### src/rtl/uart_rx_param.sv
// rtl/uart_rx_param.sv - oversampling UART receiver with parity, stop-bit and overrun reporting
// Holds one received word behind a valid/ready handshake; later frames are dropped while it waits.
module uart_rx_param #(
    parameter int DATA_BITS   = 8,
    parameter int PARITY_MODE = 0,
    parameter int STOP_BITS   = 1,
    parameter int OVERSAMPLE  = 16
) (
    input  logic                 clk_i,
    input  logic                 rst_i,
    input  logic                 tick_i,
    input  logic                 rx_i,
    output logic [DATA_BITS-1:0] data_o,
    output logic                 valid_o,
    input  logic                 ready_i,
    output logic                 parity_err_o,
    output logic                 frame_err_o,
    output logic                 overrun_o,
    input  logic                 clr_i,
    output logic                 busy_o
);

    localparam int CW = $clog2(OVERSAMPLE);
    localparam int BW = $clog2(DATA_BITS + 1);
    localparam logic [CW-1:0] HALF_M1   = CW'(OVERSAMPLE / 2 - 1);
    localparam logic [CW-1:0] FULL_M1   = CW'(OVERSAMPLE - 1);
    localparam logic [BW-1:0] LAST_DATA = BW'(DATA_BITS - 1);
    localparam logic [BW-1:0] LAST_STOP = BW'(STOP_BITS - 1);
    localparam logic          ODD       = (PARITY_MODE == 2);

    typedef enum logic [2:0] {IDLE, START, DATA, PARITY, STOP} state_t;

    state_t                 state_q, state_d;
    logic [1:0]             sync_q;
    logic                   rx_s;
    logic                   rx_prev_q;
    logic [CW-1:0]          cnt_q;
    logic [BW-1:0]          bit_q;
    logic [DATA_BITS-1:0]   shift_q;
    logic                   pe_acc_q;
    logic                   fe_acc_q;
    logic                   at_sample;
    logic                   frame_done;
    logic                   par_err_calc;
    logic                   fe_final;

    assign rx_s         = sync_q[1];
    assign busy_o       = (state_q != IDLE);
    assign par_err_calc = (^shift_q) ^ rx_s ^ ODD;
    assign fe_final     = fe_acc_q | ~rx_s;

    always_ff @(posedge clk_i or posedge rst_i) begin
        if (rst_i) begin
            sync_q <= 2'b11;
        end else begin
            sync_q <= {sync_q[0], rx_i};
        end
    end

    always_ff @(posedge clk_i or posedge rst_i) begin
        if (rst_i) begin
            state_q <= IDLE;
        end else begin
            state_q <= state_d;
        end
    end

    always_comb begin
        state_d    = state_q;
        at_sample  = 1'b0;
        frame_done = 1'b0;
        case (state_q)
            IDLE: begin
                // rx_prev_q only advances on ticks, so a held-low line never looks like a new edge
                if (tick_i && rx_prev_q && !rx_s) begin
                    state_d = START;
                end
            end
            START: begin
                if (tick_i && cnt_q == HALF_M1) begin
                    at_sample = 1'b1;
                    state_d   = rx_s ? IDLE : DATA;
                end
            end
            DATA: begin
                if (tick_i && cnt_q == FULL_M1) begin
                    at_sample = 1'b1;
                    if (bit_q == LAST_DATA) begin
                        state_d = (PARITY_MODE != 0) ? PARITY : STOP;
                    end
                end
            end
            PARITY: begin
                if (tick_i && cnt_q == FULL_M1) begin
                    at_sample = 1'b1;
                    state_d   = STOP;
                end
            end
            STOP: begin
                if (tick_i && cnt_q == FULL_M1) begin
                    at_sample = 1'b1;
                    if (bit_q == LAST_STOP) begin
                        state_d    = IDLE;
                        frame_done = 1'b1;
                    end
                end
            end
            default: state_d = IDLE;
        endcase
    end

    always_ff @(posedge clk_i or posedge rst_i) begin
        if (rst_i) begin
            rx_prev_q <= 1'b1;
            cnt_q     <= '0;
            bit_q     <= '0;
            shift_q   <= '1;
            pe_acc_q  <= 1'b0;
            fe_acc_q  <= 1'b0;
        end else if (tick_i) begin
            rx_prev_q <= rx_s;
            if (state_q == IDLE) begin
                cnt_q    <= '0;
                bit_q    <= '0;
                pe_acc_q <= 1'b0;
                fe_acc_q <= 1'b0;
            end else if (at_sample) begin
                cnt_q <= '0;
                case (state_q)
                    DATA: begin
                        shift_q <= {rx_s, shift_q[DATA_BITS-1:1]};
                        bit_q   <= (bit_q == LAST_DATA) ? '0 : bit_q + BW'(1);
                    end
                    PARITY:  pe_acc_q <= par_err_calc;
                    STOP: begin
                        fe_acc_q <= fe_final;
                        bit_q    <= bit_q + BW'(1);
                    end
                    default: bit_q <= '0;
                endcase
            end else begin
                cnt_q <= cnt_q + CW'(1);
            end
        end
    end

    always_ff @(posedge clk_i or posedge rst_i) begin
        if (rst_i) begin
            data_o       <= '0;
            valid_o      <= 1'b0;
            parity_err_o <= 1'b0;
            frame_err_o  <= 1'b0;
            overrun_o    <= 1'b0;
        end else begin
            if (frame_done && (!valid_o || ready_i)) begin
                data_o       <= shift_q;
                parity_err_o <= pe_acc_q;
                frame_err_o  <= fe_final;
                valid_o      <= 1'b1;
            end else if (valid_o && ready_i) begin
                valid_o <= 1'b0;
            end
            // A drop in the same cycle as clr_i must still be reported
            if (frame_done && valid_o && !ready_i) begin
                overrun_o <= 1'b1;
            end else if (clr_i) begin
                overrun_o <= 1'b0;
            end
        end
    end

endmodule

### config.mk
export PLATFORM = asap7
export DESIGN_NAME = uart_rx_param
export DESIGN_NICKNAME = d
export VERILOG_FILES = /design/src/rtl/uart_rx_param.sv
export SDC_FILE = /design/constraint.sdc
export NUM_CORES = 1
export LEC_CHECK = 0
export BUFFER_PORTS_ARGS = -buffer_cell BUFx2_ASAP7_75t_R
export CAP_MARGIN = 20
export CORE_MARGIN = 1
export CORE_UTILIZATION = 40
export CORNER = BC
export DETAILED_ROUTE_END_ITERATION = 8
export PLACE_DENSITY = 0.7
export SYNTH_ARGS = -nofsm -noshare
export SYNTH_HDL_FRONTEND = slang
export SYNTH_SLANG_ARGS = --single-unit
### constraint.sdc
# times in ps, capacitances in fF
create_clock -name clk_i -period 234 [get_ports clk_i]
set_clock_uncertainty 10 [all_clocks]
set_input_delay 35.1 -clock clk_i [delete_from_list [all_inputs] [get_ports clk_i]]
set_output_delay 35.1 -clock clk_i [all_outputs]
set_load 1 [all_outputs]
==> run_results.csv <==
group,metric,value,unit
clock_network,postCtsSetupBuffers,0,
global_route,track_usage,5.65,%
final_layout,layout-drive-gt1-share,30.5,%
sta,fin_crit,213,ps
clock_network,cts_buffers,5,
routing,wl_per_cell,1.42,microns
status,outcome,"completed",
global_route,grt_pass1_wl,821,microns
clock_network,clkTransAtPathRegs,27,ps
clock_network,cts_tree,"done",
sta,fmax,4700,MHz
yosys,synth-seq-area-share,46.6,%
worst_setup_path,arrival,168,ps
clock_network,cts.sinks,36,
sta,finalCritPeriodShare,91.0,%
global_route,grt_pass1_vias,1860,
sta,slew_headroom,81.6,%
clock_network,cts_htree_levels,2,
yosys,yosys.area.top_type,"DFFASRHQNx1",
clock_network,root_buffer,"BUFx2",
sta,finalSetupTns,0,ps
routing,drtPass1Iterations,3,
worst_setup_path,critical_path.max_fanout,8,
sta,finalSetupViolCount,0,
routing,m2Wirelength,191,microns
yosys,synth.ff_latch_count,36,
clock_network,clockBufferDepth,2,
flow_run,drv_cap,0,
clock_network,cts_hold_buffers,4,
global_route,grtUsagem4,1.94,%
final_layout,final_util,49.9,%
final_layout,final_nets,280,
worst_setup_path,cp_top_family,"simple AND/OR/NAND/NOR gates",
routing,antenna_left,0,
die,die_area,111,sq um
die,start_util,41.3,%
global_route,grt_start_max_net_pins,19,
yosys,synth_top_area_share,46.6,%
worst_setup_path,crit_path_start_kind,"flop",
clock_network,insertion_delay,39,ps
power,power.density,17200,mW/mm^2
sta,maxSlewViolCount,0,
routing,wl_m4,46,microns
routing,viasPerCell,5.92,
sta,fin_ws,21.0,ps
worst_setup_path,crit_chain,"NAND2x1 -> OR2x2 -> BUFx2",
routing,routed-wl-m3,231,microns
yosys,synth_cells,209,
global_route,grt_use_m2,13.2,%
final_layout,syn2layout_area_growth,20.9,%
die,std_cell_rows,31,
placement,post-place-ws,26.1,ps
sta,tightestPinTransition,58.9,ps
routing,drc,0,
global_route,m3_usage,10.9,%
placement,gp_congestion,0.526,
global_route,gr-total-overflow,0,
worst_setup_path,path_buf_inv,1,
placement,dpl.hpwl,368,microns
yosys,synth_top_flop_cell,"DFFASRHQNx1",
worst_setup_path,cp.required,189,ps
yosys,syn_avg_cell_area,0.140,sq um
global_route,gr-max-usage-layer,"M2",
sta,rsz0062_at_grt,"no",
yosys,synth_warnings,1,
routing,drtIter0Drc,48,
power,leakagePower,19.5,nW
worst_setup_path,slowest_stage,"DFFASRHQNx1",
worst_setup_path,path_class,"flop to primary output",
power,vdd_ir_drop_max,0.00371,V
yosys,synthTopCellsByArea,"DFFASRHQNx1, NAND2x1, OA21x2, AND3x1, INVx1",
sta,finalHoldViolations,0,
placement,io_buffers,18,
yosys,synth_area,29.3,sq um
worst_hold_path,hp-class,"input port to async pin",
routing,vias,1995,
worst_setup_path,critPathCaptureType,"primary output",
yosys,synthArstFlopShare,100,%
die,core-area,71.0,sq um
final_layout,num-fill-cells,374,
routing,wl,480,microns
die,ios,19,
clock_network,cts_resized,0,
die,die_x,10.6,microns
die,die_y,10.6,microns
final_layout,antenna_cells,0,
worst_setup_path,slowest_delay,51,ps
yosys,ys_types,29,
final timing paths:
path                             from        end  slack (ps)  cells after the start
hold / removal                  rst_i    valid_o           4                      3
min in group clk_i            ready_i    valid_o           4                      3
hold reg to reg             sync_q[0]  sync_q[1]          21                      1
setup / recovery           state_q[1]     busy_o          21                      3
setup reg to reg             cnt_q[0]   bit_q[1]          23                      4
max in group asynchronous       rst_i  rx_prev_q         174                      3
cells in the mapped netlist, drive strengths merged, types with 4 or more instances:
library cell and instances:
OA21 16, AND4 7, AO21 10, NAND2 21, BUF 10, OR2 4
NOR2 4, OR4 6, XNOR2 7, AND2 5, AOI21 8, AND3 17
OA211 4, INV 33, OR3 6, DFFASRHQN 36
final cells by class:
cell class              instances  area [sq um]  area share (%)
repair buffers                 33          2.62            7.41
inverters                      33          1.47            4.16
flip-flops and latches         36          13.6            38.6
clock buffers                   7         0.831            2.35
multi-input cells             129          13.3            37.7
well taps                      62          1.81            5.11
tie cells                      36          1.57            4.45
clock inverters                 1         0.102           0.288
cells by family after synthesis:
| logic type | Yosys count | synth area share (%) |
|---|---|---|
| DFF | 36 | 46.6 |
| xor gates and xnor gates | 9 | 4.93 |
| buffers and inverters | 43 | 7.67 |
| and+or+nand+nor | 74 | 23.4 |
| other | 1 | 0.149 |
| AOI/OAI and AO/OA | 46 | 17.2 |
registers in the layout, summed over array words and instances, names as in the netlist, 2 cells and up:
signal / flops
state_q: 3
sync_q: 2
shift_q: 8
cnt_q: 4
data_o: 8
bit_q: 4
power breakdown:
part	switching, W	internal [W]
sequential	0.0000296	0.000206
clock	0.0000833	0.0000904
combinational	0.000110	0.0000918
cells in the final DEF (no fill, tap or decap), drive strengths merged:
cell / count
BUF: 40
DFFASRHQN: 36
TIEHI: 36
INV: 34
NAND2: 21
AND3: 17
OA21: 16
AO21: 10
AOI21: 8
AND4: 7
XNOR2: 7
OR3: 6
OR4: 6
AND2: 5
OR2: 4
NOR2: 4
OA211: 4
OAI21: 3
AND5: 3
AO32: 2
XOR2: 2
OR5: 1
AOI211: 1
OAI22: 1
AO31: 1
worst reg2reg max path, stage delays in order, from the launching register on:
cell and delay, ps:
DFFASRHQNx1 60, OR4x2 44, OR5x1 48, NAND2x1 18, AO32x1 20
metal layers:
layer / share of wire (%) / vias up
M4: 9.6 / 9
M5: 2.3 / 0
M3: 48 / 101
M1: - / 794
M2: 40 / 1091
M6: 0 / 0
M7: 0 / -
stage by stage:
stage	hold WS (ps)	area, sq um	total power [W]	instances
3_3_place_gp	21.0	34.2	0.000438	325
3_5_place_dp	21.1	34.2	0.000440	325
5_1_grt	2.44	35.4	0.000630	337
2_1_floorplan	15.1	30.8	0.000415	244
6_report	3.55	35.4	0.000610	337
4_1_cts	3.53	35.4	0.000613	337
No activity file was read; power rests on OpenSTA's default activity.
